<file path="src/rtl/delay_sweep_controller.sv">
// Delay-element sweep controller.
// Holds a static delay code per channel. On command it either requests a
// random re-draw, or sweeps every channel through the codes no/min/typ/max/
// random, dwelling D cycles on each. While on the random code it also
// re-requests a draw every RESEED dwell cycles.
module delay_sweep_controller #(
    parameter int NUM_CH  = 4,
    parameter int DWELL_W = 16,
    parameter int RESEED  = 8
) (
    input  logic                                           clk,
    input  logic                                           reset_n,
    input  logic                                           cfg_valid,
    output logic                                           cfg_ready,
    input  logic [((NUM_CH > 1) ? $clog2(NUM_CH) : 1)-1:0] cfg_ch,
    input  logic [2:0]                                     cfg_type,
    output logic                                           cfg_error,
    input  logic                                           start,
    input  logic                                           stop,
    input  logic                                           sweep_mode,
    input  logic [DWELL_W-1:0]                             dwell_cycles,
    output logic [3*NUM_CH-1:0]                            delay_type_out,
    output logic                                           new_values,
    output logic                                           busy,
    output logic                                           sweep_done,
    output logic [2:0]                                     phase
);

    localparam int CH_W = (NUM_CH > 1) ? $clog2(NUM_CH) : 1;
    localparam int RS_W = $clog2(RESEED + 1);

    localparam logic [RS_W-1:0]    RS_ONE = RS_W'(32'd1);
    localparam logic [RS_W-1:0]    RS_MAX = RS_W'(RESEED);
    localparam logic [DWELL_W-1:0] D_ONE  = DWELL_W'(32'd1);

    localparam logic [2:0] S_IDLE    = 3'd0;
    localparam logic [2:0] S_APPLY   = 3'd1;
    localparam logic [2:0] S_DWELL   = 3'd2;
    localparam logic [2:0] S_ADVANCE = 3'd3;
    localparam logic [2:0] S_DONE    = 3'd4;

    logic [2:0]          state_r, state_next_s;
    logic [2:0]          phase_r, phase_next_s;
    logic [3*NUM_CH-1:0] static_r, static_next_s;
    logic [3*NUM_CH-1:0] dto_r, dto_next_s;
    logic [DWELL_W-1:0]  dwell_len_r, dwell_len_next_s;
    logic [DWELL_W-1:0]  dwell_cnt_r, dwell_cnt_next_s;
    logic [RS_W-1:0]     reseed_cnt_r, reseed_cnt_next_s;
    logic                new_values_r, nv_next_s;
    logic                done_r, done_next_s;
    logic                err_r, err_next_s;
    logic                busy_r, cfg_ready_r;
    logic                run_en_r;
    logic                cfg_fire_s;
    logic [2:0]          cfg_code_s;
    logic                in_sweep_next_s;

    assign delay_type_out = dto_r;
    assign new_values     = new_values_r;
    assign busy           = busy_r;
    assign sweep_done     = done_r;
    assign cfg_error      = err_r;
    assign cfg_ready      = cfg_ready_r;
    assign phase          = phase_r;

    // Reset release synchroniser: commands are honoured from the second edge after release.
    always_ff @(posedge clk or negedge reset_n) begin
        if (!reset_n) begin
            run_en_r <= 1'b0;
        end else begin
            run_en_r <= 1'b1;
        end
    end

    // Next-state, static-register write and output computation.
    always_comb begin
        state_next_s      = state_r;
        phase_next_s      = phase_r;
        dwell_len_next_s  = dwell_len_r;
        dwell_cnt_next_s  = dwell_cnt_r;
        reseed_cnt_next_s = reseed_cnt_r;
        nv_next_s         = new_values_r;
        done_next_s       = 1'b0;

        // Static configuration write; illegal codes are stored as "no delay".
        cfg_fire_s = cfg_valid && cfg_ready_r;
        cfg_code_s = (cfg_type > 3'd4) ? 3'd0 : cfg_type;
        err_next_s = cfg_fire_s && (cfg_type > 3'd4);
        for (int k = 0; k < NUM_CH; k++) begin
            static_next_s[3*k +: 3] = (cfg_fire_s && (cfg_ch == k[CH_W-1:0])) ?
                                      cfg_code_s : static_r[3*k +: 3];
        end

        case (state_r)
            S_IDLE: begin
                if (start && !stop && run_en_r) begin
                    nv_next_s = ~new_values_r;
                    if (sweep_mode) begin
                        state_next_s     = S_APPLY;
                        phase_next_s     = 3'd0;
                        dwell_len_next_s = (dwell_cycles == '0) ? D_ONE : dwell_cycles;
                    end else begin
                        state_next_s = S_IDLE;
                    end
                end else begin
                    state_next_s = S_IDLE;
                end
            end
            S_APPLY: begin
                if (stop) begin
                    state_next_s = S_IDLE;
                end else begin
                    state_next_s      = S_DWELL;
                    dwell_cnt_next_s  = D_ONE;
                    reseed_cnt_next_s = RS_ONE;
                    nv_next_s = ((phase_r == 3'd4) && (RS_ONE == RS_MAX)) ?
                                ~new_values_r : new_values_r;
                end
            end
            S_DWELL: begin
                if (stop) begin
                    state_next_s = S_IDLE;
                end else if (dwell_cnt_r == dwell_len_r) begin
                    state_next_s = S_ADVANCE;
                end else begin
                    state_next_s      = S_DWELL;
                    dwell_cnt_next_s  = dwell_cnt_r + D_ONE;
                    reseed_cnt_next_s = (reseed_cnt_r == RS_MAX) ? RS_ONE : reseed_cnt_r + RS_ONE;
                    nv_next_s = ((phase_r == 3'd4) && (reseed_cnt_next_s == RS_MAX)) ?
                                ~new_values_r : new_values_r;
                end
            end
            S_ADVANCE: begin
                if (stop) begin
                    state_next_s = S_IDLE;
                end else if (phase_r < 3'd4) begin
                    state_next_s = S_APPLY;
                    phase_next_s = phase_r + 3'd1;
                    nv_next_s    = ~new_values_r;
                end else begin
                    state_next_s = S_DONE;
                    done_next_s  = 1'b1;
                end
            end
            S_DONE: begin
                state_next_s = S_IDLE;
            end
            default: begin
                state_next_s = S_IDLE;
            end
        endcase

        // Channels follow the sweep code from APPLY through ADVANCE, otherwise the static codes.
        in_sweep_next_s = (state_next_s == S_APPLY) || (state_next_s == S_DWELL) ||
                          (state_next_s == S_ADVANCE);
        dto_next_s = in_sweep_next_s ? {NUM_CH{phase_next_s}} : static_next_s;
    end

    // State, static registers and registered outputs.
    always_ff @(posedge clk or negedge reset_n) begin
        if (!reset_n) begin
            state_r      <= S_IDLE;
            phase_r      <= 3'd0;
            static_r     <= '0;
            dto_r        <= '0;
            dwell_len_r  <= D_ONE;
            dwell_cnt_r  <= '0;
            reseed_cnt_r <= '0;
            new_values_r <= 1'b0;
            done_r       <= 1'b0;
            err_r        <= 1'b0;
            busy_r       <= 1'b0;
            cfg_ready_r  <= 1'b1;
        end else begin
            state_r      <= state_next_s;
            phase_r      <= phase_next_s;
            static_r     <= static_next_s;
            dto_r        <= dto_next_s;
            dwell_len_r  <= dwell_len_next_s;
            dwell_cnt_r  <= dwell_cnt_next_s;
            reseed_cnt_r <= reseed_cnt_next_s;
            new_values_r <= nv_next_s;
            done_r       <= done_next_s;
            err_r        <= err_next_s;
            busy_r       <= (state_next_s != S_IDLE);
            cfg_ready_r  <= (state_next_s == S_IDLE);
        end
    end

endmodule

</file>
<file path="config.mk">
export PLATFORM = asap7
export DESIGN_NAME = delay_sweep_controller
export DESIGN_NICKNAME = d
export VERILOG_FILES = /design/src/rtl/delay_sweep_controller.sv
export SDC_FILE = /design/constraint.sdc
export NUM_CORES = 1
export LEC_CHECK = 0
export BUFFER_PORTS_ARGS = -buffer_cell BUFx3_ASAP7_75t_R
export CAP_MARGIN = 40
export CELL_PAD_IN_SITES_DETAIL_PLACEMENT = 0
export CELL_PAD_IN_SITES_GLOBAL_PLACEMENT = 1
export CORE_UTILIZATION = 35
export CORNER = TC
export CTS_CLUSTER_DIAMETER = 30
export CTS_CLUSTER_SIZE = 28
export DETAILED_ROUTE_END_ITERATION = 12
export PLACE_DENSITY_LB_ADDON = 0.15
export SLEW_MARGIN = 15
export SYNTH_ARGS = -nofsm -noshare
export SYNTH_HDL_FRONTEND = slang
export SYNTH_SLANG_ARGS = --single-unit
</file>
<file path="constraint.sdc">
# times in ps, capacitances in fF
create_clock -name clk -period 320 [get_ports clk]
set_input_delay 0 -clock clk [delete_from_list [all_inputs] [get_ports clk]]
set_output_delay 0 -clock clk [all_outputs]
set_load 2 [all_outputs]
</file>
==> impl_metrics.yaml, run 1 <==
synthesis:
  synth-async-reset-ratio: 1.00
  syn_avg_cell_area_sq_um: 0.152
  yosys_register_bits: 71
  synth_area_leaders: "DFFASRHQNx1 50%, OA21x2 8.5%, NAND2x1 5.4%"
  postSynthCellCount: 353
  synthTopCellsByCount: "71 x DFFASRHQNx1, 45 x OA21x2, 43 x INVx1, 33 x NAND2x1, 19 x OR3x1"
  yosysMostFrequentCell: "DFFASRHQNx1"
  synth_top_area_frac: 0.501
  yosysSeqAreaShare: 0.501
  ys_types: 32
  synth_area_sq_um: 53.8
  synth_warnings: 1
  dominantRegCellSynth: "DFFASRHQNx1"
  synth_top_area_cell: "DFFASRHQNx1"
setup_path:
  required_ps: 378
  r2r_start: "dwell_cnt_r[1]"
  crit_family: "simple AND/OR/NAND/NOR gates"
  cp_max_fo: 9
  crit_arrival_ps: 367
  endpoint_kind: "register"
  cpMaxStageDelayCell: "DFFASRHQNx1"
  worstSetupStartpointType: "register"
  crit_path_cell_trace: "OR3x1 -> OR2x2 -> OR3x1 -> OR5x1 -> OA211x2 -> AO21x2"
  path_buf_inv: 0
  worstSetupPathType: "reg -> reg"
  max_stage_delay_ps: 64
  crit_start: "dwell_cnt_r[1]"
  critPathMostFrequentCell: "OR3x1"
final_layout:
  antenna_cells: 0
  fin_cells: 660
  fin_nets: 592
  drive_gt1_frac: 0.442
  fillers: 791
  area_growth_pct: 34.6
die:
  rows: 45
  die_x_microns: 14.4
  io_pins: 47
  core_sq_um: 150
  start_util: 0.358
  fp.dieH_microns: 14.4
  die_area_sq_um: 207
place:
  port_buffers: 46
  hpwl_microns: 814
  dpl.cell_count: 572
  gp_congestion: 0.540
hold_path:
  hold_class: "in -> reg"
  hold_path_startpoint: "stop"
power:
  ir_drop_mv: 2.85
  p_per_area_nw_per_um2: 9750
  power_frac_clock: 0.268
  leakage_nw: 54.4
  switchingPower_w: 0.000216
  switching_share: 0.307
  cellInternalPower_w: 0.000489
  power_frac_seq: 0.425
  power_frac_comb: 0.307
grt:
  grt_pass1_vias: 3749
  grt_usage: 0.0699
  overflow: 0
  grt_max_degree: 54
  grt_first_pass_wirelength_mm: 1.84
cts:
  clkTransAtPathRegs_ps: 23
  cts_tree: "built"
  cts_root_buf: "BUFx4"
  clkLatencyLatePin_ps: 64
  clockBufferDepth: 2
  cts_resized: 0
  cts_sinks: 71
  numCtsBuffers: 9
  cts.htree.levels: 3
drt:
  drt-initial-drc-count: 96
  avgRoutedWirePerCell_microns: 1.72
  ant_nets: 0
  drc: 0
  drt-total-wl_mm: 1.14
  via_per_inst: 6.06
  firstDrtPassIters: 3
  vias: 3998
sta:
  hold_viol: 0
  rsz0062_at_grt: "no"
  slew_viol_final: 0
  min_period_ps: 309
  min_period_over_period: 0.965
  setup_viol: 0
  relSlewSlack: 0.772
  finClkSkew_ps: 4.37
  worst_pin_slew_ps: 72.9
  fmax_mhz: 3240
  finalSetupTns_ps: 0
job:
  maxCapViolations: 0
status:
  status: "complete, no violations"
==> tightest hold or removal path: stages <==
cell and delay [ps]:
BUFx2 13, BUFx3 19, AO21x1 35, INVx4 11
==> state kept, by name, indices dropped and copies added (netlist names), 2 cells and up <==
name and count:
dwell_cnt_r 16, dwell_len_r 16, delay_type_out 12, static_r 12, reseed_cnt_r 4, phase 3
state_r 2
==> cell type report <==
| cell class | instances | area [sq um] | area share |
|---|---|---|---|
| flip-flops and latches | 71 | 26.9 | 0.372 |
| multi-input cells | 222 | 23.6 | 0.326 |
| repair buffers | 144 | 12.2 | 0.169 |
| tie cells | 72 | 3.15 | 0.0435 |
| well taps | 90 | 2.62 | 0.0363 |
| inverters | 45 | 2.04 | 0.0282 |
| clock buffers | 13 | 1.55 | 0.0214 |
| clock inverters | 3 | 0.292 | 0.00403 |
==> layout by cell type (no fill, tap or decap) <==
cell,netlist,layout
OR4x1,12,12
AND4x1,2,2
BUFx10,0,1
OR3x1,19,19
OA21x2,45,45
XOR2x2,16,16
OR2x2,9,9
BUFx16f,0,2
AOI22x1,1,1
AOI211x1,2,2
OA211x2,5,5
NAND2x1,33,33
OR5x1,6,6
XNOR2x2,2,2
BUFx3,2,69
OAI21x1,8,8
AO21x1,10,10
OA31x2,1,1
AND3x1,10,10
BUFx6f,2,3
AND2x2,7,7
OR3x2,1,1
BUFx4,0,9
INVx3,1,1
NOR3x1,4,4
INVx4,1,3
AO21x2,1,1
DFFASRHQNx1,71,71
AO31x2,3,3
AO32x1,3,3
AOI21x1,7,7
INVx1,43,43
BUFx2,10,71
NOR2x1,15,15
BUFx8,0,2
INVx6,0,1
TIEHIx1,1,72
==> what timing repair did <==
| item | 4_1_cts | 5_1_grt |
|---|---|---|
| setup buffers | 0 | 0 |
| hold buffers | 70 | 0 |
| hold endpoints to repair | 96 | 0 |
==> routing by layer <==
metal  track usage  up-vias  routed length, microns
M1               -     1538                       -
M6               0        0                       0
M3           0.128      146                     529
M4          0.0199       33                      58
M7               0        -                       0
M5          0.0288        0                      42
M2           0.168     2281                     506
==> cell families after synthesis <==
family,after synthesis,synth area share
AND/OR/NAND/NOR,118,0.205
AO/OA/AOI/OAI,86,0.180
flip-flops,71,0.501
buffers and inverters,59,0.0602
XOR/XNOR,18,0.0537
other,1,0.000814
==> path summary, 6_finish.rpt <==
check | end | cells after the start | slack, ps
max in group asynchronous | reseed_cnt_r[2] | 8 | 225
worst max register to register | dwell_cnt_r[13] | 6 | 11
worst max-delay path | dwell_cnt_r[13] | 6 | 11
worst min-delay path | state_r[1] | 4 | 3
worst min register to register | dwell_len_r[0] | 1 | 64
min in group asynchronous | cfg_ready | 6 | 5
==> through the flow <==
step,power [W],util,instance area [sq um],hold slack [ps],setup slack (ps)
6_report,0.000705,0.482,72.3,2.89,11.2
5_1_grt,0.000731,0.482,72.3,1.70,5.77
4_1_cts,0.000708,0.477,71.7,1.10,13.3
3_5_place_dp,0.000497,0.431,64.8,21.6,17.0
3_3_place_gp,0.000495,0.431,64.8,21.3,18.0
2_1_floorplan,0.000440,-,56.9,-26.7,3.39
==> power groups by stage <==
| stage | clock network [W] | registers, W | logic [W] |
|---|---|---|---|
| floorplan | 0 | 0.000305 | 0.000135 |
| global placement | 0 | 0.000306 | 0.000189 |
| detailed placement | 0 | 0.000306 | 0.000190 |
| CTS | 0.000193 | 0.000300 | 0.000214 |
| global route | 0.000201 | 0.000302 | 0.000227 |
| finish | 0.000189 | 0.000300 | 0.000217 |
Power figures use the tool's default switching activity.
==> run 2, diff against run 1 <==
--- a/config.mk
+++ b/config.mk
@@ -5,13 +5,13 @@
 export SDC_FILE = /design/constraint.sdc
 export NUM_CORES = 1
 export LEC_CHECK = 0
+export ABC_AREA = 1
 export BUFFER_PORTS_ARGS = -buffer_cell BUFx3_ASAP7_75t_R
 export CAP_MARGIN = 40
 export CELL_PAD_IN_SITES_DETAIL_PLACEMENT = 0
 export CELL_PAD_IN_SITES_GLOBAL_PLACEMENT = 1
 export CORE_UTILIZATION = 35
 export CORNER = TC
-export CTS_CLUSTER_DIAMETER = 30
 export CTS_CLUSTER_SIZE = 28
 export DETAILED_ROUTE_END_ITERATION = 12
 export PLACE_DENSITY_LB_ADDON = 0.15
==> constraint.sdc (replaced) <==
# times in ps, capacitances in fF
create_clock -name clk -period 350 [get_ports clk]
set_input_delay 0 -clock clk [delete_from_list [all_inputs] [get_ports clk]]
set_output_delay 0 -clock clk [all_outputs]
set_load 2 [all_outputs]
==> run 2 against run 1 <==
Net effect:
- total power decreased by 5.0%
- final cell count increased by 8.2%
- the flow now finishes with violations (hold timing)
- clock skew decreased by 0.29 ps
- critical path type unchanged
- maximum frequency decreased by 5.5%
- sequential power decreased by 8.0%
- utilization decreased by 2.8 points
- area after synthesis increased by 11%
- global-route usage decreased by 0.22 points
- wire length increased by 4.4%
- clock power decreased by 13%
- clock-buffer cell count decreased by 2
- non-clock buffer count decreased by 7
==> impl_metrics.yaml, run 2 <==
final_layout:
  area_growth_pct: 28.3
  layout_commonest_cell: "BUFx2"
  antenna_cells: 0
  drive_gt1_frac: 0.335
  final_util: 0.454
  fin_cells: 714
  largestRegisters: "dwell_cnt_r: 16 flops, dwell_len_r: 16 flops"
  final_cell_mix: "77 x BUFx2, 72 x TIEHIx1, 71 x DFFASRHQNx1, 59 x BUFx3, 50 x INVx1"
  fin_nets: 641
status:
  status: "complete, but fails checks"
  violations: "hold timing"
drt:
  vias: 4115
  avgRoutedWirePerCell_microns: 1.66
  drc: 0
  via_per_inst: 5.76
  drt-initial-drc-count: 100
  drt-total-wl_mm: 1.19
  firstDrtPassIters: 3
  ant_nets: 0
synthesis:
  synth_warnings: 1
  synth_top_area_cell: "DFFASRHQNx1"
  synth_area_sq_um: 59.7
  synth_top_area_frac: 0.451
  postSynthCellCount: 409
  ys_types: 37
  synthTopCellsByCount: "71 x DFFASRHQNx1, 50 x INVx1, 43 x NOR2x1, 37 x NAND2x1, 33 x AO21x1"
  yosysSeqAreaShare: 0.451
  yosysMostFrequentCell: "DFFASRHQNx1"
  synth-async-reset-ratio: 1.00
  dominantRegCellSynth: "DFFASRHQNx1"
  synth_area_leaders: "DFFASRHQNx1 45%, NOR2x1 6.3%, OAI21x1 6.3%"
  syn_avg_cell_area_sq_um: 0.146
  yosys_register_bits: 71
power:
  power_frac_clock: 0.246
  switchingPower_w: 0.000230
  power_frac_comb: 0.343
  switching_share: 0.343
  power_frac_seq: 0.412
  leakage_nw: 53.8
  cellInternalPower_w: 0.000440
  ir_drop_mv: 1.97
  p_per_area_nw_per_um2: 8750
job:
  maxCapViolations: 0
setup_path:
  crit_arrival_ps: 374
  worstSetupStartpointType: "register"
  rr_worst_depth: 9
  rrSetupSlack_ps: 23
  r2r_start: "dwell_cnt_r[1]"
  required_ps: 397
  crit_start: "dwell_cnt_r[1]"
  reg2reg_to: "reseed_cnt_r[3]"
  crit_path_end: "reseed_cnt_r[3]"
  cp_max_fo: 23
  worstSetupPathType: "reg -> reg"
  endpoint_kind: "register"
die:
  rows: 48
  start_util: 0.354
  io_pins: 47
  fp.dieH_microns: 15.1
  die_x_microns: 15.1
  die_area_sq_um: 227
  core_sq_um: 169
grt:
  overflow: 0
  grt_pass1_vias: 3988
  grt_usage: 0.0677
  grt_max_degree: 38
  grt_first_pass_wirelength_mm: 1.93
place:
  port_buffers: 46
  dpl.cell_count: 622
  gp_congestion: 0.507
  hpwl_microns: 838
cts:
  cts_tree: "built"
  cts_sinks: 71
  clockBufferDepth: 2
  clkTransAtPathRegs_ps: 24
  numCtsBuffers: 9
  clkLatencyLatePin_ps: 65
  cts_root_buf: "BUFx4"
  cts_resized: 0
  cts_setup_buffers: 0
  cts.htree.levels: 3
sta:
  relSlewSlack: 0.421
  hold_viol: 4
  worst_pin_slew_ps: 185
  min_period_ps: 327
  holdWs_ps: -0.457
  finClkSkew_ps: 4.09
  min_period_over_period: 0.933
  slew_viol_final: 0
  setup_viol: 0
  fmax_mhz: 3060
  finalSetupTns_ps: 0
  rsz0062_at_grt: "no"
hold_path:
  hold_class: "in -> async"
[run 2: cell count changes after synthesis, moves of 7 or more]
| cell | delta |
|---|---|
| OA21x2 | -36 |
| OR2x2 | -8 |
| AND3x1 | +11 |
| NAND3x1 | +14 |
| AO21x1 | +23 |
| OR4x1 | -10 |
| OAI21x1 | +24 |
| NOR2x1 | +28 |
| INVx1 | +7 |
[run 2: power by group through the flow]
stage | registers (W) | logic, W | clock network, W
2_1_floorplan | 0.000279 | 0.000163 | 0
3_3_place_gp | 0.000282 | 0.000204 | 0
3_5_place_dp | 0.000282 | 0.000205 | 0
4_1_cts | 0.000277 | 0.000231 | 0.000167
5_1_grt | 0.000279 | 0.000242 | 0.000175
6_report | 0.000276 | 0.000230 | 0.000164
[run 2: critical path, stage by stage (launching register included)]
cell and delay, ps:
DFFASRHQNx1 81, XOR2x2 43, NOR2x1 12, NAND2x1 18, NOR2x2 22, NAND3x2 20
NAND2x2 17, BUFx3 47, NAND2x1 21, OA21x2 24
[run 2: final cells by class]
type / instances / area (sq um)
tap: 96 / 2.80
sequential: 71 / 26.9
tie: 72 / 3.15
clock inverter: 4 / 0.350
clock buffer: 11 / 1.30
inverter: 55 / 2.58
fill: 899 / 92.1
timing repair buffer: 137 / 10.9
multi-input combinational: 268 / 28.6
[run 2: worst min path at each step]
stage | from | to | slack [ps] | depth (start not counted)
2_1_floorplan | reset_n | cfg_ready | -27 | 0
3_3_place_gp | reset_n | dwell_len_r[8] | 24 | 1
3_5_place_dp | reset_n | dwell_len_r[8] | 24 | 1
4_1_cts | cfg_ch[1] | static_r[9] | 0.03 | 4
5_1_grt | dwell_cycles[8] | dwell_len_r[8] | 0.06 | 5
6_report | reset_n | dwell_cnt_r[10] | -0.5 | 5
[run 2: cell families (layout without fill, tap and decap cells)]
group,count (synthesis),count (layout),synth area share
AO/OA/AOI/OAI,82,82,0.142
XOR/XNOR,23,23,0.0630
buffers and inverters,69,207,0.0696
flip-flops,71,71,0.451
other,1,72,0.000733
AND/OR/NAND/NOR,163,163,0.274
[run 2: per-stage QoR]
stage	worst slack [ps]	cell area, sq um	power [W]
floorplan	39.5	62.8	0.000441
global placement	29.4	69.3	0.000486
detailed placement	26.7	69.3	0.000487
CTS	24.0	76.6	0.000675
global route	11.4	76.6	0.000696
finish	23.3	76.6	0.000670
[run 2: per-layer routing]
metal | vias up | global-route usage | routed length (microns)
M7 | - | 0 | 0
M6 | 0 | 0 | 0
M5 | 0 | 0.0239 | 44
M4 | 45 | 0.0186 | 51
M3 | 125 | 0.136 | 592
M2 | 2301 | 0.152 | 498
M1 | 1644 | - | -
[run 2: timing repair]
action / in CTS / in global routing
hold buffers: 77 / 0
endpoints found under the setup margin: 0 / 0
endpoints found under the hold margin: 85 / 0
==> run 3, diff against run 2 <==
--- a/config.mk
+++ b/config.mk
@@ -5,7 +5,7 @@
 export SDC_FILE = /design/constraint.sdc
 export NUM_CORES = 1
 export LEC_CHECK = 0
-export ABC_AREA = 1
+export ABC_AREA = 0
 export BUFFER_PORTS_ARGS = -buffer_cell BUFx3_ASAP7_75t_R
 export CAP_MARGIN = 40
 export CELL_PAD_IN_SITES_DETAIL_PLACEMENT = 0
==> run 3 against run 2 <==
Net effect:
- the flow now finishes without violations
- flip-flop and latch count stayed put
- final cell count is 9.1% lower
- die area is 8.6% lower
- critical path depth is 3 lower
- utilization rose by 1.6 points
- wire length is 5.3% lower
- via count down 5.4%
- clock-buffer cell count decreased by 1
- sequential share of layout area grew 3.0 points
- combinational power shrank 16%
- clock power shrank 3%
- critical path type unchanged
- largest power group unchanged
==> impl_metrics.yaml, run 3 (synthesis gave the netlist of run 1 again) <==
final_layout:
  drive_gt1_frac: 0.431
  fin_cells: 649
  fin_nets: 581
  layout_commonest_cell: "TIEHIx1"
  design_area_sq_um: 70.6
  antenna_cells: 0
  final_cell_mix: "72 x TIEHIx1, 71 x DFFASRHQNx1, 71 x BUFx2, 61 x BUFx3, 45 x OA21x2"
  area_growth_pct: 31.4
  largestRegisters: "dwell_cnt_r: 16 flops, dwell_len_r: 16 flops"
place:
  gp_congestion: 0.550
  hpwl_microns: 789
  dpl_cell_area_sq_um: 63.8
  port_buffers: 46
  dpl.cell_count: 562
die:
  rows: 45
  fp.dieH_microns: 14.4
  io_pins: 47
  die_area_sq_um: 207
  core_sq_um: 150
  die_x_microns: 14.4
  start_util: 0.358
power:
  ir_drop_mv: 1.95
  power_frac_comb: 0.311
  power_frac_clock: 0.254
  leakage_nw: 51.0
  power_frac_seq: 0.435
  switching_share: 0.323
  switchingPower_w: 0.000202
  p_per_area_nw_per_um2: 8860
  cellInternalPower_w: 0.000424
grt:
  grt_max_degree: 51
  grt_usage: 0.0687
  grt_pass1_vias: 3684
  overflow: 0
  grt_first_pass_wirelength_mm: 1.79
sta:
  setup_viol: 0
  slew_viol_final: 0
  rsz0062_at_grt: "no"
  relSlewSlack: 0.289
  min_period_over_period: 0.941
  finalSetupTns_ps: 0
  min_period_ps: 329
  hold_viol: 0
  worst_pin_slew_ps: 227
  finClkSkew_ps: 4.66
  fmax_mhz: 3040
drt:
  avgRoutedWirePerCell_microns: 1.73
  firstDrtPassIters: 3
  ant_nets: 0
  drc: 0
  vias: 3892
  drt-initial-drc-count: 65
  via_per_inst: 6.00
  drt-total-wl_mm: 1.12
cts:
  cts.htree.levels: 3
  cts_sinks: 71
  cts_tree: "built"
  clockBufferDepth: 2
  numCtsBuffers: 9
  clkLatencyLatePin_ps: 64
  clkTransAtPathRegs_ps: 25
  cts_root_buf: "BUFx4"
setup_path:
  worstSetupStartpointType: "register"
  required_ps: 410
  endpoint_kind: "register"
  crit_arrival_ps: 389
  cp_max_fo: 9
  worstSetupPathType: "reg -> reg"
status:
  status: "complete, no violations"
job:
  maxCapViolations: 0
hold_path:
  hold_class: "in -> reg"
-- run 3: layout make-up --
type	instances	area, sq um
Clock buffer	10	1.09
Multi-Input combinational cell	222	23.6
Tie cell	72	3.15
Sequential cell	71	26.9
Clock inverter	6	0.539
Tap cell	90	2.62
Timing Repair Buffer	133	10.7
Fill cell	793	79.6
Inverter	45	2.04
-- run 3: final timing paths --
kind	start	end	slack [ps]	depth (start not counted)
worst max-delay path	dwell_cnt_r[2]	dwell_cnt_r[13]	21	6
worst max register to register	dwell_cnt_r[2]	dwell_cnt_r[13]	21	6
worst min register to register	dwell_len_r[0]	dwell_len_r[0]	63	1
max in group asynchronous	reset_n	sweep_done	240	6
worst min-delay path	dwell_cycles[6]	dwell_len_r[0]	4	5
min in group asynchronous	reset_n	dwell_len_r[0]	8	6
-- run 3: power groups by stage --
stage	combinational (W)	clock [W]	sequential, W
2_1_floorplan	0.000124	0	0.000278
3_3_place_gp	0.000172	0	0.000279
3_5_place_dp	0.000173	0	0.000279
4_1_cts	0.000195	0.000163	0.000273
5_1_grt	0.000205	0.000170	0.000275
6_report	0.000194	0.000159	0.000272
-- run 3: what timing repair did --
| item | in CTS | in global routing |
|---|---|---|
| endpoints found under the hold margin | 96 | 0 |
| setup buffers | 0 | 0 |
| resized for setup | 0 | 0 |
| hold buffers | 71 | 0 |
-- run 3: metal layers --
layer  global-route usage  vias up  routed length, microns
M5                 0.0265        0                      35
M3                  0.130      130                     531
M7                      0        -                       0
M1                      -     1516                       -
M6                      0        0                       0
M4                 0.0195       31                      58
M2                  0.163     2215                     497
-- run 3: worst max-delay path, cell delays in order (launching register included) --
cell         delay (ps)
DFFASRHQNx1          69
OR3x1                45
OR2x2                32
OR3x1                54
OR5x1                63
OA211x2              36
AO21x2               25
-- run 3: stage by stage --
step,utilization,worst slack [ps],hold WS [ps],power (W)
global route,0.470,11.4,1.13,0.000650
CTS,0.470,22.3,3.07,0.000631
global placement,0.425,29.1,21.4,0.000451
floorplan,-,28.2,-26.7,0.000402
detailed placement,0.425,24.3,21.5,0.000452
finish,0.470,20.7,4.11,0.000626
